The PDK used here is ASAP7 with modified .lib files: the timing, capacitance and power values were changed, while the .lef, .gds and wire RC files are unchanged. All results below are for the modified .lib, and differ from what the original PDK gives.

--- config.mk ---
export PLATFORM = asap7
export DESIGN_NAME = list_concat_n
export DESIGN_NICKNAME = d
export VERILOG_FILES = /design/src/rtl/list_stream_pkg.sv /design/src/rtl/list_chan_sel.sv /design/src/rtl/list_concat_n.sv
export SDC_FILE = /design/constraint.sdc
export NUM_CORES = 1
export LEC_CHECK = 0
export BC_NLDM_LIB_FILES = /design/modified/asap7sc7p5t_AO_RVT_FF_nldm_211120.lib /design/modified/asap7sc7p5t_INVBUF_RVT_FF_nldm_220122.lib /design/modified/asap7sc7p5t_OA_RVT_FF_nldm_211120.lib /design/modified/asap7sc7p5t_SIMPLE_RVT_FF_nldm_211120.lib /design/modified/asap7sc7p5t_SEQ_RVT_FF_nldm_220123.lib
export BUFFER_PORTS_ARGS = -buffer_cell BUFx4_ASAP7_75t_R
export CELL_PAD_IN_SITES_DETAIL_PLACEMENT = 1
export CELL_PAD_IN_SITES_GLOBAL_PLACEMENT = 1
export CORE_ASPECT_RATIO = 0.75
export CORE_MARGIN = 0.5
export CORE_UTILIZATION = 39
export CORNER = BC
export CTS_CLUSTER_DIAMETER = 8
export CTS_CLUSTER_SIZE = 28
export DETAILED_ROUTE_END_ITERATION = 8
export PLACE_DENSITY = 0.86
export SLEW_MARGIN = 10
export SYNTH_ARGS = -nofsm -noshare
export SYNTH_HDL_FRONTEND = slang
export SYNTH_SLANG_ARGS = --single-unit
--- constraint.sdc ---
# times in ps, capacitances in fF
create_clock -name clock -period 190 [get_ports clock]
set_input_delay 28.5 -clock clock [delete_from_list [all_inputs] [get_ports clock]]
set_output_delay 28.5 -clock clock [all_outputs]
set_load 5 [all_outputs]
--- src/rtl/list_stream_pkg.sv ---
// ---------------------------------------------------------------------------
// list_stream_pkg
//
// Purpose:
//   Shared definitions for the list-stream datapath blocks.
//   - list_state_t : request/response FSM states used by list consumers
//                    that fetch from producers on behalf of a downstream
//                    requester.
//   - LIST_INVALID : fill bit used to build the "no element" data word
//                    (all ones at any width).
//   - selWidth()   : width of a channel-select index for n channels.
//                    Never below 1, so a single-channel block still has
//                    a legal one-bit index port.
//
// Ports: none (package).
// ---------------------------------------------------------------------------
package list_stream_pkg;

   typedef enum logic [2:0] {
      IDLE,
      FETCH,
      GAP,
      RESP,
      WAIT_LOW
   } list_state_t;

   // Replicate this bit to WIDTH to get the all-ones invalid data word.
   localparam logic LIST_INVALID = 1'b1;

   function automatic int selWidth(input int n);
      return (n <= 1) ? 1 : $clog2(n);
   endfunction

endpackage

--- src/rtl/list_chan_sel.sv ---
// ---------------------------------------------------------------------------
// list_chan_sel
//
// Purpose:
//   Combinational selector that picks one producer channel's ack, element
//   and element-valid flag by index.  Channels other than the selected one
//   are invisible to the caller, so stray acks elsewhere are dropped here.
//
// Parameters:
//   WIDTH    - element width in bits
//   CHANNELS - number of producer channels
//   SEL_W    - width of the select index
//
// Ports:
//   i_sel          in   SEL_W            selected channel index
//   i_inAck        in   CHANNELS         per-channel ack pulses
//   i_inValue      in   CHANNELS*WIDTH   channel i at [i*WIDTH +: WIDTH]
//   i_inValueValid in   CHANNELS         per-channel element/end flag
//   o_ack          out  1                ack of the selected channel
//   o_value        out  WIDTH            element of the selected channel
//   o_valid        out  1                element/end flag of the selected channel
// ---------------------------------------------------------------------------
module list_chan_sel
   import list_stream_pkg::*;
#(
   parameter int WIDTH    = 8,
   parameter int CHANNELS = 4,
   parameter int SEL_W    = 2
)
(
   input  logic [SEL_W-1:0]          i_sel,
   input  logic [CHANNELS-1:0]       i_inAck,
   input  logic [CHANNELS*WIDTH-1:0] i_inValue,
   input  logic [CHANNELS-1:0]       i_inValueValid,
   output logic                      o_ack,
   output logic [WIDTH-1:0]          o_value,
   output logic                      o_valid
);

   // An out-of-range index (possible when CHANNELS is not a power of two)
   // simply selects nothing: no ack, invalid data.  Comparing against each
   // legal index avoids any out-of-bounds part-select.
   always_comb begin
      o_ack   = 1'b0;
      o_value = {WIDTH{LIST_INVALID}};
      o_valid = 1'b0;
      for (int i = 0; i < CHANNELS; i++) begin
         if (i_sel == SEL_W'(i)) begin
            o_ack   = i_inAck[i];
            o_value = i_inValue[i*WIDTH +: WIDTH];
            o_valid = i_inValueValid[i];
         end
      end
   end

endmodule

--- src/rtl/list_concat_n.sv ---
// ---------------------------------------------------------------------------
// list_concat_n
//
// Purpose:
//   Presents CHANNELS producer lists to one consumer as a single list: all
//   elements of channel 0, then channel 1, and so on, followed by a single
//   end-of-list marker once the last channel is exhausted.  Empty or
//   exhausted channels are skipped without the consumer seeing anything.
//   After the final end marker the block answers every further request
//   with an end marker on its own, without touching the producers, until
//   reset or ready drops.  Elements delivered are counted (saturating).
//
// Parameters:
//   WIDTH    - element width in bits
//   CHANNELS - number of producer lists (>= 1)
//   COUNT_W  - width of the delivered-element counter
//
// Ports:
//   clock          in   1               rising-edge clock
//   reset          in   1               synchronous active-high reset
//   ready          in   1               low = synchronous restart, high = run
//   in_req         out  CHANNELS        request to producer channel i
//   in_ack         in   CHANNELS        one-cycle ack from producer channel i
//   in_value       in   CHANNELS*WIDTH  channel i element at [i*WIDTH +: WIDTH]
//   in_value_valid in   CHANNELS        channel i: 1 = element, 0 = end of list
//   req            in   1               consumer request (held until ack)
//   ack            out  1               one-cycle response pulse
//   value          out  WIDTH           element, valid while ack = 1
//   value_valid    out  1               1 = element, 0 = end of whole list
//   channel        out  selWidth(CH)    currently selected channel
//   count          out  COUNT_W         elements delivered since restart
//
// Every output is decoded from registers only, so nothing on req or in_*
// reaches an output in the same cycle.
// ---------------------------------------------------------------------------
module list_concat_n
   import list_stream_pkg::*;
#(
   parameter int WIDTH    = 8,
   parameter int CHANNELS = 4,
   parameter int COUNT_W  = 16
)
(
   input  logic                          clock,
   input  logic                          reset,
   input  logic                          ready,
   output logic [CHANNELS-1:0]           in_req,
   input  logic [CHANNELS-1:0]           in_ack,
   input  logic [CHANNELS*WIDTH-1:0]     in_value,
   input  logic [CHANNELS-1:0]           in_value_valid,
   input  logic                          req,
   output logic                          ack,
   output logic [WIDTH-1:0]              value,
   output logic                          value_valid,
   output logic [selWidth(CHANNELS)-1:0] channel,
   output logic [COUNT_W-1:0]            count
);

   localparam int                SEL_W    = selWidth(CHANNELS);
   localparam logic [SEL_W-1:0]  LAST_SEL = SEL_W'(CHANNELS - 1);

   list_state_t        r_state;
   logic [SEL_W-1:0]   r_sel;
   logic               r_done;
   logic [WIDTH-1:0]   r_value;
   logic               r_valid;
   logic [COUNT_W-1:0] r_count;

   list_state_t        w_nextState;
   logic [SEL_W-1:0]   w_nextSel;
   logic               w_nextDone;
   logic [WIDTH-1:0]   w_nextValue;
   logic               w_nextValid;
   logic [COUNT_W-1:0] w_nextCount;

   logic               w_selAck;
   logic [WIDTH-1:0]   w_selValue;
   logic               w_selValid;
   logic               w_restart;

   // Only the currently selected producer is ever listened to.
   list_chan_sel #(
      .WIDTH    (WIDTH),
      .CHANNELS (CHANNELS),
      .SEL_W    (SEL_W)
   ) u_chanSel (
      .i_sel          (r_sel),
      .i_inAck        (in_ack),
      .i_inValue      (in_value),
      .i_inValueValid (in_value_valid),
      .o_ack          (w_selAck),
      .o_value        (w_selValue),
      .o_valid        (w_selValid)
   );

   // ready low behaves exactly like reset so a stalled or reconfigured
   // pipeline can restart the concatenation from channel 0.
   assign w_restart = reset | ~ready;

   // Next-state and next-data logic.
   // FETCH waits for the selected producer only; acks arriving in any other
   // state are ignored because only FETCH looks at w_selAck.  An end marker
   // from a non-final channel is swallowed and followed by one GAP cycle so
   // the next producer sees a fresh rising edge on its request.  An end
   // marker from the final channel becomes the consumer's end marker and
   // makes the end state sticky; from then on IDLE answers directly.
   // A consumer dropping req during FETCH does not abort the fetch; the
   // result is still delivered through RESP.
   always_comb begin
      w_nextState = r_state;
      w_nextSel   = r_sel;
      w_nextDone  = r_done;
      w_nextValue = r_value;
      w_nextValid = r_valid;
      w_nextCount = r_count;

      case (r_state)
         IDLE: begin
            if (req) begin
               if (r_done) begin
                  w_nextValid = 1'b0;
                  w_nextState = RESP;
               end else begin
                  w_nextState = FETCH;
               end
            end
         end

         FETCH: begin
            if (w_selAck) begin
               if (w_selValid) begin
                  w_nextValue = w_selValue;
                  w_nextValid = 1'b1;
                  w_nextState = RESP;
               end else if (r_sel == LAST_SEL) begin
                  w_nextValid = 1'b0;
                  w_nextDone  = 1'b1;
                  w_nextState = RESP;
               end else begin
                  w_nextSel   = r_sel + SEL_W'(1);
                  w_nextState = GAP;
               end
            end
         end

         GAP: begin
            w_nextState = FETCH;
         end

         RESP: begin
            if (r_valid && (r_count != {COUNT_W{1'b1}})) begin
               w_nextCount = r_count + COUNT_W'(1);
            end
            w_nextState = WAIT_LOW;
         end

         WAIT_LOW: begin
            if (!req) begin
               w_nextState = IDLE;
            end
         end

         default: begin
            w_nextState = IDLE;
         end
      endcase
   end

   // State and data registers.  A restart discards any fetch in progress,
   // so no partial response can leak out afterwards.
   always_ff @(posedge clock) begin
      if (w_restart) begin
         r_state <= IDLE;
         r_sel   <= '0;
         r_done  <= 1'b0;
         r_value <= {WIDTH{LIST_INVALID}};
         r_valid <= 1'b0;
         r_count <= '0;
      end else begin
         r_state <= w_nextState;
         r_sel   <= w_nextSel;
         r_done  <= w_nextDone;
         r_value <= w_nextValue;
         r_valid <= w_nextValid;
         r_count <= w_nextCount;
      end
   end

   // Producer request decode: exactly the selected channel while fetching,
   // nothing otherwise (GAP in particular drives all requests low).
   always_comb begin
      in_req = '0;
      if (r_state == FETCH) begin
         for (int i = 0; i < CHANNELS; i++) begin
            in_req[i] = (r_sel == SEL_W'(i));
         end
      end
   end

   // Consumer-side outputs come straight from state and data registers;
   // value and value_valid therefore hold their last latched contents
   // outside RESP.
   assign ack         = (r_state == RESP);
   assign value       = r_value;
   assign value_valid = r_valid;
   assign channel     = r_sel;
   assign count       = r_count;

endmodule
--- asap7_excerpts/config.mk ---
# Some lines of asap7/config.mk
# A value set with ?= is a default, which the design's own settings replace.
export DONT_USE_CELLS          = *x1p*_ASAP7* *xp*_ASAP7*
export DONT_USE_CELLS          += SDF* ICG*
export PLACE_DENSITY ?= 0.60
export MIN_ROUTING_LAYER       ?= M2
export MIN_CLK_ROUTING_LAYER   ?= M4
export MAX_ROUTING_LAYER       ?= M7
--- asap7_excerpts/tech.lef ---
# Some lines of asap7/lef/asap7_tech_1x_201209.lef
LAYER M2
  TYPE ROUTING ;
  DIRECTION HORIZONTAL ;
  WIDTH 0.018 ;
  PITCH 0.045 0.036 ;
END M2
LAYER M3
  TYPE ROUTING ;
  DIRECTION VERTICAL ;
  PITCH 0.036 ;
  WIDTH 0.018 ;
END M3
LAYER M4
  TYPE ROUTING ;
  DIRECTION HORIZONTAL ;
  PITCH 0.048 ;
  WIDTH 0.024 ;
END M4
LAYER M5
  TYPE ROUTING ;
  DIRECTION VERTICAL ;
  PITCH 0.048 ;
  WIDTH 0.024 ;
END M5
LAYER M6
  TYPE ROUTING ;
  DIRECTION HORIZONTAL ;
  PITCH 0.064 ;
  WIDTH 0.032 ;
END M6
LAYER M7
  TYPE ROUTING ;
  DIRECTION VERTICAL ;
  PITCH 0.064 ;
  WIDTH 0.032 ;
  TYPE ROUTING ;
  DIRECTION VERTICAL ;
END M7
# Some lines of asap7/lef/asap7sc7p5t_28_R_1x_220121a.lef
SITE asap7sc7p5t
  CLASS CORE ;
  SIZE 0.054 BY 0.270 ;
END asap7sc7p5t
--- asap7_excerpts/setRC.tcl ---
# Some lines of asap7/setRC.tcl
# Resistance in kohm and capacitance in fF, per um of wire. Final timing uses extracted values instead.
set_layer_rc -layer M2 -resistance 4.62311E-02 -capacitance 1.84542E-01
set_layer_rc -layer M3 -resistance 3.63251E-02 -capacitance 1.53955E-01
set_layer_rc -layer M4 -resistance 2.03083E-02 -capacitance 1.89434E-01
set_layer_rc -layer M5 -resistance 1.93005E-02 -capacitance 1.71593E-01
set_layer_rc -layer M6 -resistance 1.18619E-02 -capacitance 1.76146E-01
set_layer_rc -layer M7 -resistance 1.25311E-02 -capacitance 1.47030E-01
set_wire_rc -signal -resistance 3.23151E-02 -capacitance 1.73323E-01
set_wire_rc -clock -resistance 5.13971E-02 -capacitance 1.44549E-01
--- asap7_excerpts/modified/cells.lib ---
/* modified .lib (not the original values) */
/* An excerpt, not the whole library; the values are the modified ones that the flow read. Cells:
   for some kinds of gate, the type with the most instances after synthesis of the first run. Some
   cells of the worst setup path after layout of the first run are included. Some of that path's
   arcs have their delay table, with only the index points near the path's slews and loads. Further
   tables are examples, with their first few index points only. All files have the units and
   conditions of the first. Everything else is left out. */
/* /design/modified/asap7sc7p5t_AO_RVT_FF_nldm_211120.lib (modified) */
library (asap7sc7p5t_AO_RVT_FF_nldm_211120) {
  delay_model : table_lookup;
  capacitive_load_unit (1,ff);
  leakage_power_unit : "1pW";
  time_unit : "1ps";
  voltage_unit : "1V";
  nom_voltage : 0.77;
  lu_table_template (delay_template_7x7_x1) {
    variable_1 : input_net_transition;
    variable_2 : total_output_net_capacitance;
  }
  cell (AOI21x1_ASAP7_75t_R) {
    area : 0.11664;
    leakage_power () {
      value : 216.524;
    }
    pin (Y) {
      direction : output;
      function : "(!A1 * !B) + (!A2 * !B)";
      timing () {
        related_pin : "A1";
        timing_sense : negative_unate;
        timing_type : combinational;
        cell_rise (delay_template_7x7_x1) {
          index_1 ("5, 10");
          index_2 ("0.36, 0.72, 1.44");
          values ( \
            "5.31164, 6.23389, 7.99109", \
            "6.14843, 7.17368, 8.96132" \
          );
        }
      }
    }
    pin (A1) {
      direction : input;
      capacitance : 1.153;
      rise_capacitance : 1.13765;
      fall_capacitance : 1.153;
    }
    pin (A2) {
      direction : input;
      capacitance : 1.01349;
      rise_capacitance : 1.01262;
      fall_capacitance : 1.01349;
    }
    pin (B) {
      direction : input;
      capacitance : 1.15471;
      rise_capacitance : 1.15471;
      fall_capacitance : 1.15239;
    }
  }
}
/* /design/modified/asap7sc7p5t_INVBUF_RVT_FF_nldm_220122.lib (modified) */
library (asap7sc7p5t_INVBUF_RVT_FF_nldm_211120) {
  lu_table_template (delay_template_7x7_x1) {
    variable_1 : input_net_transition;
    variable_2 : total_output_net_capacitance;
  }
  power_lut_template (power_template_7x7_x1) {
    variable_1 : input_transition_time;
    variable_2 : total_output_net_capacitance;
  }
  cell (BUFx2_ASAP7_75t_R) {
    area : 0.0729;
    leakage_power () {
      value : 233.103;
    }
    pin (Y) {
      direction : output;
      function : "A";
    }
    pin (A) {
      direction : input;
      capacitance : 0.55396;
      rise_capacitance : 0.55396;
      fall_capacitance : 0.553638;
    }
  }
  cell (BUFx4_ASAP7_75t_R) {
    area : 0.10206;
    pin (Y) {
      direction : output;
      function : "A";
      timing () {
        related_pin : "A";
        timing_sense : positive_unate;
        timing_type : combinational;
        cell_rise (delay_template_7x7_x1) {
          index_1 ("5, 10, 20");
          index_2 ("2.88, 5.76");
          values ( \
            "15.9682, 18.3421", \
            "17.3487, 19.7794", \
            "20.1224, 22.4765" \
          );
        }
      }
    }
    pin (A) {
      direction : input;
      capacitance : 0.558687;
      rise_capacitance : 0.558687;
      fall_capacitance : 0.558229;
    }
  }
  cell (BUFx6f_ASAP7_75t_R) {
    area : 0.1458;
    pin (Y) {
      direction : output;
      function : "A";
      timing () {
        related_pin : "A";
        timing_sense : positive_unate;
        timing_type : combinational;
        cell_rise (delay_template_7x7_x1) {
          index_1 ("20, 40");
          index_2 ("11.52, 23.04, 46.08");
          values ( \
            "17.733, 22.5619, 31.8592", \
            "20.932, 25.7592, 35.1011" \
          );
        }
      }
    }
    pin (A) {
      direction : input;
      capacitance : 1.27983;
      rise_capacitance : 1.27983;
      fall_capacitance : 1.27644;
    }
  }
  cell (INVx1_ASAP7_75t_R) {
    area : 0.04374;
    leakage_power () {
      value : 87.7376;
    }
    pin (Y) {
      direction : output;
      function : "!A";
      timing () {
        related_pin : "A";
        timing_sense : negative_unate;
        timing_type : combinational;
        cell_rise (delay_template_7x7_x1) {
          index_1 ("5, 10");
          index_2 ("0.72, 1.44, 2.88");
          values ( \
            "2.72847, 3.76594, 5.79746", \
            "3.50493, 4.64938, 6.67175" \
          );
        }
      }
      internal_power () {
        related_pin : "A";
        rise_power (power_template_7x7_x1) {
          index_1 ("5, 10, 20");
          index_2 ("0.72, 1.44, 2.88");
          values ( \
            "0.235732, 0.242782, 0.248567", \
            "0.22697, 0.231213, 0.235507", \
            "0.23003, 0.231688, 0.233072" \
          );
        }
      }
    }
    pin (A) {
      direction : input;
      capacitance : 0.656367;
      rise_capacitance : 0.656331;
      fall_capacitance : 0.656367;
    }
  }
}
/* /design/modified/asap7sc7p5t_OA_RVT_FF_nldm_211120.lib (modified) */
library (asap7sc7p5t_OA_RVT_FF_nldm_211120) {
  lu_table_template (delay_template_7x7_x1) {
    variable_1 : input_net_transition;
    variable_2 : total_output_net_capacitance;
  }
  power_lut_template (power_template_7x7_x1) {
    variable_1 : input_transition_time;
    variable_2 : total_output_net_capacitance;
  }
  cell (OA211x2_ASAP7_75t_R) {
    area : 0.11664;
    leakage_power () {
      value : 160.41;
    }
    pin (Y) {
      direction : output;
      function : "(A1 * B * C) + (A2 * B * C)";
      timing () {
        related_pin : "A1";
        timing_sense : positive_unate;
        timing_type : combinational;
        cell_rise (delay_template_7x7_x1) {
          index_1 ("5, 10, 20");
          index_2 ("1.44, 2.88");
          values ( \
            "13.1641, 15.1256", \
            "14.1295, 16.0259", \
            "15.9882, 17.9306" \
          );
        }
      }
      internal_power () {
        related_pin : "C";
        when : "(!A1 * A2 * B)";
        rise_power (power_template_7x7_x1) {
          index_1 ("5, 10");
          index_2 ("1.44, 2.88");
          values ( \
            "0.312014, 0.32017", \
            "0.30912, 0.317001" \
          );
        }
      }
    }
    pin (A1) {
      direction : input;
      capacitance : 0.654811;
      rise_capacitance : 0.649333;
      fall_capacitance : 0.654811;
    }
    pin (A2) {
      direction : input;
      capacitance : 0.690207;
      rise_capacitance : 0.689781;
      fall_capacitance : 0.690207;
    }
    pin (B) {
      direction : input;
      capacitance : 0.528791;
      rise_capacitance : 0.528791;
      fall_capacitance : 0.520652;
    }
    pin (C) {
      direction : input;
      capacitance : 0.541186;
      rise_capacitance : 0.541186;
      fall_capacitance : 0.531362;
    }
  }
}
/* /design/modified/asap7sc7p5t_SIMPLE_RVT_FF_nldm_211120.lib (modified) */
library (asap7sc7p5t_SIMPLE_RVT_FF_nldm_250407) {
  lu_table_template (delay_template_7x7) {
    variable_1 : input_net_transition;
    variable_2 : total_output_net_capacitance;
  }
  cell (AND3x1_ASAP7_75t_R) {
    area : 0.08748;
    cell_leakage_power : 85.7615;
    leakage_power () {
      value : 85.7615;
    }
    pin (Y) {
      direction : output;
      function : "(A * B * C)";
      timing () {
        related_pin : "B";
        timing_sense : positive_unate;
        timing_type : combinational;
        cell_rise (delay_template_7x7) {
          index_1 ("20, 40");
          index_2 ("0.72, 1.44, 2.88");
          values ( \
            "17.6214, 19.9716, 23.9877", \
            "20.0515, 22.4653, 26.5731" \
          );
        }
      }
    }
    pin (A) {
      direction : input;
      capacitance : 0.849319;
      rise_capacitance : 0.848149;
      fall_capacitance : 0.849319;
    }
    pin (B) {
      direction : input;
      capacitance : 0.796181;
      rise_capacitance : 0.796181;
      fall_capacitance : 0.781659;
    }
    pin (C) {
      direction : input;
      capacitance : 0.839042;
      rise_capacitance : 0.839042;
      fall_capacitance : 0.823521;
    }
  }
  cell (NAND2x1_ASAP7_75t_R) {
    area : 0.08748;
    cell_leakage_power : 98.5808;
    leakage_power () {
      value : 98.5808;
    }
    pin (Y) {
      direction : output;
      function : "(!A) + (!B)";
      timing () {
        related_pin : "A";
        timing_sense : negative_unate;
        timing_type : combinational;
        cell_rise (delay_template_7x7) {
          index_1 ("5, 10, 20");
          index_2 ("0.72, 1.44");
          values ( \
            "5.04071, 6.34218", \
            "6.10609, 7.41533", \
            "7.9913, 9.54908" \
          );
        }
      }
    }
    pin (A) {
      direction : input;
      capacitance : 1.20846;
      rise_capacitance : 1.20846;
      fall_capacitance : 1.17075;
    }
    pin (B) {
      direction : input;
      capacitance : 1.21022;
      rise_capacitance : 1.20841;
      fall_capacitance : 1.21022;
    }
  }
  cell (NOR2x1_ASAP7_75t_R) {
    area : 0.08748;
    cell_leakage_power : 64.6808;
    leakage_power () {
      value : 64.6808;
    }
    pin (Y) {
      direction : output;
      function : "(!A * !B)";
      timing () {
        related_pin : "A";
        timing_sense : negative_unate;
        timing_type : combinational;
        cell_rise (delay_template_7x7) {
          index_1 ("5, 10, 20");
          index_2 ("0.72, 1.44, 2.88");
          values ( \
            "6.10934, 7.81028, 11.1371", \
            "7.20671, 8.96194, 12.3054", \
            "8.62048, 10.7132, 14.4283" \
          );
        }
      }
    }
    pin (A) {
      direction : input;
      capacitance : 1.12212;
      rise_capacitance : 1.08433;
      fall_capacitance : 1.12212;
    }
    pin (B) {
      direction : input;
      capacitance : 1.13732;
      rise_capacitance : 1.13732;
      fall_capacitance : 1.1353;
    }
  }
  cell (OR3x1_ASAP7_75t_R) {
    area : 0.08748;
    cell_leakage_power : 198.034;
    leakage_power () {
      value : 198.034;
    }
    pin (Y) {
      direction : output;
      function : "(A) + (B) + (C)";
      timing () {
        related_pin : "A";
        timing_sense : positive_unate;
        timing_type : combinational;
        cell_rise (delay_template_7x7) {
          index_1 ("5, 10, 20");
          index_2 ("0.72, 1.44");
          values ( \
            "6.49059, 7.84297", \
            "7.40493, 8.75901", \
            "8.65384, 10.0274" \
          );
        }
      }
    }
    pin (A) {
      direction : input;
      capacitance : 0.666769;
      rise_capacitance : 0.666769;
      fall_capacitance : 0.665516;
    }
    pin (B) {
      direction : input;
      capacitance : 0.625451;
      rise_capacitance : 0.613489;
      fall_capacitance : 0.625451;
    }
    pin (C) {
      direction : input;
      capacitance : 0.659193;
      rise_capacitance : 0.645826;
      fall_capacitance : 0.659193;
    }
  }
  cell (XNOR2x2_ASAP7_75t_R) {
    area : 0.16038;
    cell_leakage_power : 274.77;
    leakage_power () {
      value : 274.77;
    }
    pin (Y) {
      direction : output;
      function : "(A * B) + (!A * !B)";
      timing () {
        related_pin : "A";
        timing_sense : non_unate;
        timing_type : combinational;
        cell_rise (delay_template_7x7) {
          index_1 ("5, 10");
          index_2 ("1.44, 2.88, 5.76");
          values ( \
            "10.3676, 11.5014, 13.5367", \
            "10.9453, 12.0817, 14.1151" \
          );
        }
      }
    }
    pin (A) {
      direction : input;
      capacitance : 1.3528;
      rise_capacitance : 1.34479;
      fall_capacitance : 1.3528;
    }
    pin (B) {
      direction : input;
      capacitance : 1.26792;
      rise_capacitance : 1.26792;
      fall_capacitance : 1.14777;
    }
  }
}
/* /design/modified/asap7sc7p5t_SEQ_RVT_FF_nldm_220123.lib (modified) */
library (asap7sc7p5t_SEQ_RVT_FF_nldm_220123) {
  lu_table_template (delay_template_7x7) {
    variable_1 : input_net_transition;
    variable_2 : total_output_net_capacitance;
  }
  power_lut_template (passive_power_template_7x1) {
    variable_1 : input_transition_time;
  }
  cell (DFFHQNx1_ASAP7_75t_R) {
    area : 0.2916;
    leakage_power () {
      value : 348.112;
    }
    pin (QN) {
      direction : output;
      function : "IQN";
    }
    pin (CLK) {
      direction : input;
      capacitance : 0.662953;
      rise_capacitance : 0.65716;
      fall_capacitance : 0.662953;
      internal_power () {
        when : "(!D * !QN)";
        fall_power (passive_power_template_7x1) {
          index_1 ("5, 10");
          values ( \
            "0.781034, 0.774729" \
          );
        }
      }
    }
    pin (D) {
      direction : input;
      capacitance : 0.789114;
      rise_capacitance : 0.789114;
      fall_capacitance : 0.786455;
    }
    ff (IQN,IQNN) {
      clocked_on : "CLK";
      next_state : "!D";
    }
  }
  cell (DFFHQNx2_ASAP7_75t_R) {
    area : 0.30618;
    pin (QN) {
      direction : output;
      function : "IQN";
      timing () {
        related_pin : "CLK";
        timing_sense : non_unate;
        timing_type : rising_edge;
        cell_rise (delay_template_7x7) {
          index_1 ("20, 40");
          index_2 ("2.88, 5.76, 11.52, 23.04");
          values ( \
            "39.798, 44.9554, 53.2745, 67.3295", \
            "42.9586, 48.1154, 56.4346, 70.4896" \
          );
        }
      }
    }
    pin (CLK) {
      direction : input;
      capacitance : 0.662888;
      rise_capacitance : 0.657117;
      fall_capacitance : 0.662888;
    }
    pin (D) {
      direction : input;
      capacitance : 0.789372;
      rise_capacitance : 0.789372;
      fall_capacitance : 0.786679;
    }
    ff (IQN,IQNN) {
      clocked_on : "CLK";
      next_state : "!D";
    }
  }
}
# results with the modified .lib
# [Word-level counts from Yosys, hierarchy flattened]
# Cells that the tools add are included.
[word_totals] elab_cells=61 register_bits=31 output_inout_bits=32
[classes] addsub=2 n_bitwise=4 n_eq_ne=13 n_mux=26 reduce_logical=10
[op_table] cell="$mux W8" n=4
[op_table] cell="$add A16 B1 Y16 const B" n=1
[op_table] cell="$ne A16 B16 Y1 const B" n=1
[op_table] cell="$mux W1" n=15
[op_table] cell="$pmux W3 S5" n=1
[op_table] cell="$mux W3" n=3
[op_table] cell="$reduce_and A4 Y1" n=2
[op_table] cell="$eq A3 B2 Y1 const B" n=2
[op_table] cell="$ne A2 B2 Y1 const B" n=3
[op_table] cell="$reduce_and A3 Y1" n=2
[op_table] cell="$reduce_and A5 Y1" n=1
[op_table] cell="$eq A2 B2 Y1 const B" n=2
[op_table] cell="$mux W4" n=1
[op_table] cell="$eq A3 B1 Y1 const B" n=1
[op_table] cell="$eq A3 B3 Y1 const B" n=1
[op_table] cell="$logic_not A3 Y1" n=1
[op_table] cell="$ne A3 B1 Y1 const B" n=1
[op_table] cell="$not A1 Y1" n=3
[op_table] cell="$add A2 B1 Y2 const B" n=1
[op_table] cell="$eq A2 B1 Y1 const B" n=1
[op_table] cell="$logic_not A2 Y1" n=1
[op_table] cell="$mux W2" n=1
[op_table] cell="$ne A2 B1 Y1 const B" n=1
[op_table] cell="$pmux W1 S2" n=1
[op_table] cell="4 further kinds" n=4

# [Depth between registers and ports, before layout]
# Gate-level depths: netlist of the first run.
[depth] depth_word=8 depth_mapped=8 mapped_depth_nobuf=5

# [Modules after synthesis]
# Synthesis of the first run repeated with hierarchy kept, for this count alone.
[hier_totals] hier_cells=265 hier_area_um2=30.414
[by_module_without_submodules] module="list_concat_n" cells_per_inst=188 seq_area_each_um2=9.040 n_inst=1 area_per_inst_um2=23.036
[by_module_without_submodules] module="list_chan_sel" cells_per_inst=77 seq_area_each_um2=0.000 n_inst=1 area_per_inst_um2=7.377

# [Worst setup path before layout of the first run]
# OpenSTA, ideal clock, no wires.
[synth_path] kind="flip-flop to flip-flop" start="reg r_count[1], in the netlist count[1]" end="reg r_count[12], in the netlist count[12]" arrival_ps=134.0 path_buffers=2 setup_slack_ps=43.1 path_stages_with_launch=8 path_cell_list="DFFHQNx1 > OR5x1 > BUFx6f > OR2x2 > OR3x1 > BUFx3 > OAI21x1 > AND3x1"
[synth_between] elab_chain_cells=3 elab_cells_between_ends=4
[synth_lines] item="from (decl)" line_no="list_concat_n.sv:67" rtl="logic [COUNT_W-1:0] r_count;"
[synth_lines] item="from (signal assigned)" line_no="list_concat_n.sv:185" rtl="r_count <= w_nextCount;"
[synth_lines] item="parallel branches: the longest is 3 deep, another holds $add A16 B1 Y16"
# Parallel ways; which one is timed is not known.
# A chain may end at the register's enable or synchronous reset.

# [Final worst setup path of the first run]
[layout_path] start="reg r_sel[1], in the netlist channel[1]" end="out in_req[0]"
[layout_between] elab_chain_cells=2
[layout_lines] item="from (decl)" line_no="list_concat_n.sv:63" rtl="logic [SEL_W-1:0] r_sel;"
[layout_lines] item="from (signal assigned)" line_no="list_concat_n.sv:181" rtl="r_sel <= w_nextSel;"
[layout_lines] item="$logic_not A2 Y1" line_no="list_concat_n.sv:195" rtl="in_req[i] = (r_sel == SEL_W'(i));"
[layout_lines] item="$mux W4" line_no="list_concat_n.sv:193" rtl="if (r_state == FETCH) begin"
[layout_lines] item="to (decl)" line_no="list_concat_n.sv:47" rtl="output logic [CHANNELS-1:0] in_req,"
# No other way between the ends.

# [Cells and area after synthesis of the first run, for the excerpt's cell types]
[synth_cells_by_type] lib_cell="INVx1" n=51 total_area_um2=2.231
[synth_cells_by_type] lib_cell="OA211x2" n=35 total_area_um2=4.082
[synth_cells_by_type] lib_cell="DFFHQNx1" n=31 total_area_um2=9.040
[synth_cells_by_type] lib_cell="NAND2x1" n=23 total_area_um2=2.012
[synth_cells_by_type] lib_cell="AOI21x1" n=12 total_area_um2=1.400
[synth_cells_by_type] lib_cell="OR3x1" n=12 total_area_um2=1.050
[synth_cells_by_type] lib_cell="AND3x1" n=9 total_area_um2=0.787
[synth_cells_by_type] lib_cell="BUFx2" n=9 total_area_um2=0.656
[synth_cells_by_type] lib_cell="NOR2x1" n=7 total_area_um2=0.612
[synth_cells_by_type] lib_cell="BUFx6f" n=4 total_area_um2=0.583
[synth_cells_by_type] lib_cell="XNOR2x2" n=3 total_area_um2=0.481
[synth_cells_by_type] lib_cell="types not in the excerpt (20)" n=69 total_area_um2=7.975
[synth_cells_by_type] lib_cell="total" n=265 total_area_um2=30.910

# [Worst setup path after layout of the first run, arc by arc]
# With extracted wires. A load is pins plus wire; the timer also models wire resistance, so a delay can differ from the table's value at that load.
[layout_path_start] kind="flip-flop to output port" launch_clk_at_ps=33.2
[layout_path_arcs] lib_cell="DFFHQNx2" arc="CLK -> QN" edges="rise -> rise" input_wire_delay_ps=0.0 input_transition_ps=22.7 load_fF=11.09 cell_delay_ps=52.5 out_arrival_ps=85.7
[layout_path_arcs] lib_cell="BUFx6f" arc="A -> Y" edges="rise -> rise" input_wire_delay_ps=1.3 input_transition_ps=39.1 load_fF=33.91 cell_delay_ps=26.6 out_arrival_ps=113.6
[layout_path_arcs] lib_cell="AND3x1" arc="B -> Y" edges="rise -> rise" input_wire_delay_ps=1.8 input_transition_ps=37.8 load_fF=0.63 cell_delay_ps=19.5 out_arrival_ps=134.9
[layout_path_arcs] lib_cell="BUFx4" arc="A -> Y" edges="rise -> rise" input_wire_delay_ps=0.0 input_transition_ps=8.1 load_fF=5.13 cell_delay_ps=18.5 out_arrival_ps=153.4
[layout_path_end] arrival_ps=153.8 required_ps=161.5 setup_slack_ps=7.7

# results with the modified .lib
==> run summary, run 1 <==
Avg Cell Area, Syn: 0.117 µm²
Post-CTS Setup Inserts: 0
Starting Density: 40.1%
Pleak: 60.6 nW
Core Footprint: 77.2 µm²
Slew Viols, Final: 0
Clock Skew: 2.95 ps
Yosys Warn Count: 1
CTS Sinks: 31
Cells after Synth: 265
Max FO, Critical Path: 33
Clock power frac: 39.6%
Vias: 2541
Final nets: 378
Measured slew at the worst slew-check pin: 79.8 ps
P per Cell Area: 15100 nW/µm²
Htree depth: 2
Post-route setup TNS: 0 ps
Psw: 140 µW
M2 WL: 280 µm
DR vias/cell: 6.52
Clock Latency Late Sink: 34 ps
Total grt overflow: 0
Setup slack after layout: 7.65 ps
Syn Nets: 309
WL per Instance: 1.77 µm
CTS clock-pin slew for the worst setup and hold paths: 23 ps
# IOs: 76
Slowest-stage cell, CP: DFFHQNx2
Fmax: 5.48 GHz
Syn-to-layout area delta: 28.1%
Combinational power share: 16.4%
Outcome: completed
Post-Place Setup Slack: 17.5 ps
CP startpoint kind: flip-flop
WL final: 692 µm
Tightest Hold Check Type: input port to flip-flop
# port buffers: 75
Core Rows: 28
FF+latch count, synth: 31
Worst rel slew slack: 75.1%
Ratio of cells with drive above 1 in the final layout: 48.5%
Internal: 458 µW
Routed wl M3: 307 µm
DRT antenna net count: 0
Chip height: 8.71 µm
CP Cell Sequence: BUFx6f -> AND3x1 -> BUFx4
N_diodes: 0
Final GP Congestion: 0.517
CTS Buf Count: 5
Sequential Power Share: 44.0%
Switch share: 23.3%
Synth cell types: 31
DP HPWL: 554 µm
Fin crit share: 96.0%
Drt drc: 0
Max VDD drop: 5740 µV
Die area: 98.2 µm²
Worst hold slack: 12.0 ps
Root Driver: BUFx2
Largest net degree at the start of global routing: 34
Initial DRC Count: 77
Tmin final: 182 ps
Worst setup EP type: output port
Most common cell after layout, fill and taps aside: BUFx4
CTS max path bufs: 2
Mapped Area: 30.9 µm²
Hold Vio Cnt, Final: 0
Die X: 11.3 µm
Setup-failing EPs final: 0
All-Layer GR Usage: 8.88%
Most frequent cells in the layout: BUFx4 (75), INVx1 (51), OA211x2 (35), DFFHQNx1 (30), NAND2x1 (23)
Critical path class: flip-flop to output port
Uppermost layer routed: M5
Seq/Total Area, Yosys: 29.2%
M4 wire length: 70 µm
Max stage delay on crit path: 53 ps
First-pass GRT wire length: 1110 µm
Crit path DAT: 154 ps
Drt pass-1 iters: 3
Max Cap Violations: 0
CTS tree: done
Vias in the first global route: 2509
RSZ-0062 raised after global routing: false
Critical Path RT: 162 ps
-- worst max-delay path, delay by kind of cell (launching register included) --
family,cells,cell delay (ps)
buffers and inverters,2,45
flip-flops,1,52
AND/OR/NAND/NOR,1,19
-- registers in the layout (all words and copies together) (netlist names) --
signal	flops
value	8
count	16
r_done	1
channel	2
value_valid	1
r_state	3
-- synthesized netlist by cell type --
master / count / area [µm²]
AO221x1: 1 / 0.146
BUFx12f: 2 / 0.525
OR3x1: 12 / 1.05
AO21x1: 4 / 0.350
INVx1: 51 / 2.23
OA31x2: 1 / 0.219
BUFx4f: 1 / 0.117
DFFHQNx1: 31 / 9.04
AOI21x1: 12 / 1.40
NOR2x2: 1 / 0.146
NOR2x1: 7 / 0.612
INVx2: 1 / 0.0583
AO21x2: 1 / 0.102
AO211x2: 1 / 0.233
AND3x1: 9 / 0.787
BUFx2: 9 / 0.656
OA211x2: 35 / 4.08
BUFx6f: 4 / 0.583
OA21x2: 14 / 1.43
XNOR2x2: 3 / 0.481
XOR2x2: 1 / 0.160
OAI21x1: 10 / 1.17
NAND2x1: 23 / 2.01
BUFx3: 3 / 0.262
AOI211x1: 3 / 0.525
OR4x1: 4 / 0.408
AND2x2: 8 / 0.700
AO31x2: 1 / 0.233
OR5x1: 3 / 0.350
AND4x1: 4 / 0.408
OR2x2: 5 / 0.437
-- logic make-up after synthesis --
logic type | synth area share [%]
flops | 29.2
compound gates | 32.0
buf+inv | 14.3
simple gates | 22.4
xor+xnor | 2.08
-- stage by stage --
step,std cells,util [%],total power [mW],instance area [µm²]
5_1_grt,390,51.3,0.611,39.6
3_3_place_gp,383,50.0,0.371,38.6
6_report,390,51.3,0.598,39.6
3_5_place_dp,383,50.0,0.372,38.6
4_1_cts,390,51.2,0.599,39.5
2_1_floorplan,265,-,0.328,30.9
-- final timing paths --
check | start | endpoint | slack [ps] | cells after the start
min | ready | r_done$_SDFFE_PP0P_ | 12 | 3
max | channel[1]$_SDFFE_PP0P_ | in_req[0] | 8 | 3
min reg2reg | r_done$_SDFFE_PP0P_ | r_done$_SDFFE_PP0P_ | 36 | 1
max reg2reg | channel[0]$_SDFFE_PP0P_ | value_valid$_SDFFE_PP0P_ | 23 | 5
-- power by group through the flow --
stage	logic [mW]	registers (mW)	clock network (mW)
after floorplan	0.0541	0.274	0
after global placement	0.0967	0.274	0
after detailed placement	0.0975	0.274	0
after CTS	0.0976	0.263	0.238
after global routing	0.101	0.263	0.246
final	0.0978	0.263	0.237
-- routing by layer --
metal  vias up  track usage, %
M4          60            3.82
M5           0            3.09
M3         141            15.7
M7           -               0
M1        1032               -
M6           0               0
M2        1308            20.9
-- final cells by class --
cell class / instances / area, µm²
sequential: 31 / 9.05
multi-input combinational: 163 / 17.5
fill: 564 / 37.6
timing repair buffer: 81 / 8.24
clock buffer: 7 / 0.889
tap: 56 / 1.63
inverter: 52 / 2.29
-- what timing repair did --
| item | CTS | global route |
|---|---|---|
| gates resized for setup | 5 | 1 |
| cloned | 0 | 0 |
| endpoints found under the setup margin | 2 | 1 |
| hold buffers | 0 | 0 |
| pin swaps | 0 | 0 |
Note: power is estimated with default switching activity, not from simulation.
==> run 2, diff against run 1 <==
--- a/config.mk
+++ b/config.mk
@@ -16,6 +16,7 @@
 export CTS_CLUSTER_DIAMETER = 8
 export CTS_CLUSTER_SIZE = 28
 export DETAILED_ROUTE_END_ITERATION = 8
+export MAX_ROUTING_LAYER = M5
 export PLACE_DENSITY = 0.86
 export SLEW_MARGIN = 10
 export SYNTH_ARGS = -nofsm -noshare
==> constraint.sdc (replaced) <==
# times in ps, capacitances in fF
create_clock -name clock -period 190 [get_ports clock]
set_input_delay 38 -clock clock [delete_from_list [all_inputs] [get_ports clock]]
set_output_delay 38 -clock clock [all_outputs]
set_load 5 [all_outputs]
# results with the modified .lib
==> run 2 against run 1 <==
Worst hold slack better by 10 ps. First-iteration DRC count down 13%. Non-clock buffer count up 1. Global-route usage up 2.3 points. Largest power group unchanged. Setup slack worse by 2.8 ps. Combinational power down 0.4%. Cell count up 0.26%. Sequential power about the same. Die area unchanged. Critical endpoint unchanged. Clock skew down 0.37 ps. Register-to-register slack about the same.
==> run summary, run 2 (synthesized netlist as in run 1, its figures left out) <==
Largest net degree at the start of global routing: 36 (+5.9%)
Drt drc: 0 (unchanged)
Slew Viols, Final: 0 (unchanged)
Die area: 98.2 µm² (unchanged)
Most frequent cells in the layout: BUFx4 (75), INVx1 (51), OA211x2 (35), DFFHQNx1 (28), NAND2x1 (23)
First-pass GRT wire length: 1090 µm (-1.9%)
CP Buf/Inv Count: 1 (-1)
Outcome: completed
Final nets: 379 (+0.26%)
Fmax: 5.40 GHz (-1.5%)
Total power: 549 µW (-8.2%)
N_diodes: 0 (unchanged)
Worst rel slew slack: 75.1% (+0.084 points)
Max stage delay on crit path: 46 ps (-6 ps)
Critical path class: flip-flop to output port
CP delay by family, top: flip-flops
CTS Buf Count: 5 (unchanged)
Slowest-stage cell, CP: DFFHQNx2
DP HPWL: 525 µm (-5.1%)
CP Cell Sequence: NAND2x1 -> NOR2x2 -> AND3x1 -> BUFx4
Clock Skew: 2.58 ps (-0.374 ps)
Number of fillers in the final layout: 591 (+4.8%)
Ratio of cells with drive above 1 in the final layout: 49.3% (+0.75 points)
# port buffers: 75 (unchanged)
Tmin final: 185 ps (+2.80 ps)
Post-route setup TNS: 0 ps (unchanged)
Initial DRC Count: 67 (-13%)
Critical Path RT: 152 ps (-10 ps)
DRT antenna net count: 0 (unchanged)
WL per Instance: 1.69 µm (-4.7%)
RSZ-0062 raised after global routing: false
Routed wl M3: 285 µm (-7.2%)
Vias in the first global route: 2485 (-0.96%)
Core Footprint: 77.2 µm² (unchanged)
Total grt overflow: 0 (unchanged)
CTS clock-pin slew for the worst setup and hold paths: 23 ps (about the same)
Worst setup EP type: output port
CTS Sinks: 31 (unchanged)
Die X: 11.3 µm (unchanged)
Crit path DAT: 147 ps (-7 ps)
Measured slew at the worst slew-check pin: 79.5 ps (-0.268 ps)
WL final: 661 µm (-4.5%)
Vias: 2526 (-0.59%)
Max VDD drop: 4660 µV (-19%)
CTS max path bufs: 2 (unchanged)
Max Cap Violations: 0 (unchanged)
# IOs: 76 (unchanged)
Root Driver: BUFx2
Drt pass-1 iters: 3 (unchanged)
Starting Density: 40.1% (unchanged)
Max reg flops: 16 (unchanged)
Final GP Congestion: 0.535 (+3.5%)
Hold Vio Cnt, Final: 0 (unchanged)
Core Rows: 28 (unchanged)
All-Layer GR Usage: 11.2% (+2.3 points)
Setup-failing EPs final: 0 (unchanged)
CP startpoint kind: flip-flop
Hold_buf cts: 0 (unchanged)
Max FO, Critical Path: 6 (-82%)
Syn-to-layout area delta: 27.8%
Htree depth: 2 (unchanged)
P per Cell Area: 13900 nW/µm² (-8.0%)
Clock Latency Late Sink: 34 ps (about the same)
Pleak: 60.6 nW (about the same)
M4 wire length: 59 µm (-16%)
Tightest Hold Check Type: input port to flip-flop
Most common cell after layout, fill and taps aside: BUFx4
Chip height: 8.71 µm (unchanged)
M2 WL: 278 µm (-0.71%)
DR vias/cell: 6.46 (-0.84%)
CTS tree: done
Fin crit share: 97.4% (+1.5 points)
## run 2: final cells by class
| class | instances | area, µm² | share of cell area [%] |
|---|---|---|---|
| multi-input combinational | 163 | 17.5 | 44.3 |
| sequential | 31 | 9.08 | 23.0 |
| timing repair buffer | 82 | 8.33 | 21.1 |
| inverter | 52 | 2.29 | 5.80 |
| tap | 56 | 1.63 | 4.13 |
| clock buffer | 6 | 0.598 | 1.51 |
| clock inverter | 1 | 0.0729 | 0.185 |
## run 2: power breakdown
part	leakage, nW	switching, mW	internal (mW)
clock	1.33	0.101	0.0875
combinational	47.9	0.0362	0.0612
sequential	11.4	0.000751	0.262
total	60.6	0.138	0.411
## run 2: metal layers
metal  vias up  share of wire [%]  GRT usage, %
M7           -                  0             -
M2        1297                 42          20.8
M3         131                 43          14.7
M1        1034                  -             -
M5           0                5.6          3.31
M4          64                8.9          3.82
M6           0                  0             -
## run 2: worst min-delay path, delay by kind of cell
| family | cells | cell delay, ps |
|---|---|---|
| buf+inv | 1 | 14 |
| compound gates | 1 | 6 |
| simple gates | 1 | 8 |
## run 2: worst paths after layout
path / from / to / slack [ps] / cells after the start
setup reg to reg: channel[1]$_SDFFE_PP0P_ / value_valid$_SDFFE_PP0P_ / 24 / 6
setup / recovery: r_state[1]$_SDFFE_PP0P_ / in_req[0] / 5 / 4
hold reg to reg: r_done$_SDFFE_PP0P_ / r_done$_SDFFE_PP0P_ / 34 / 1
hold / removal: ready / r_done$_SDFFE_PP0P_ / 23 / 3
## run 2: through the flow
step	instances	setup slack, ps	util, %	cell area [µm²]	hold slack [ps]
floorplan	265	43.1	-	30.9	32.5
global placement	382	23.1	50.0	38.5	34.0
detailed placement	382	19.9	50.0	38.5	34.3
CTS	390	3.67	51.1	39.4	21.7
global route	391	0.234	51.2	39.5	20.9
finish	391	4.86	51.2	39.5	22.5
## run 2: what timing repair did
action | 4_1_cts | 5_1_grt
cloned | 0 | 0
endpoints found under the setup margin | 4 | 4
setup buffers | 1 | 1
gates resized for setup | 3 | 1
endpoints found under the hold margin | 0 | 0
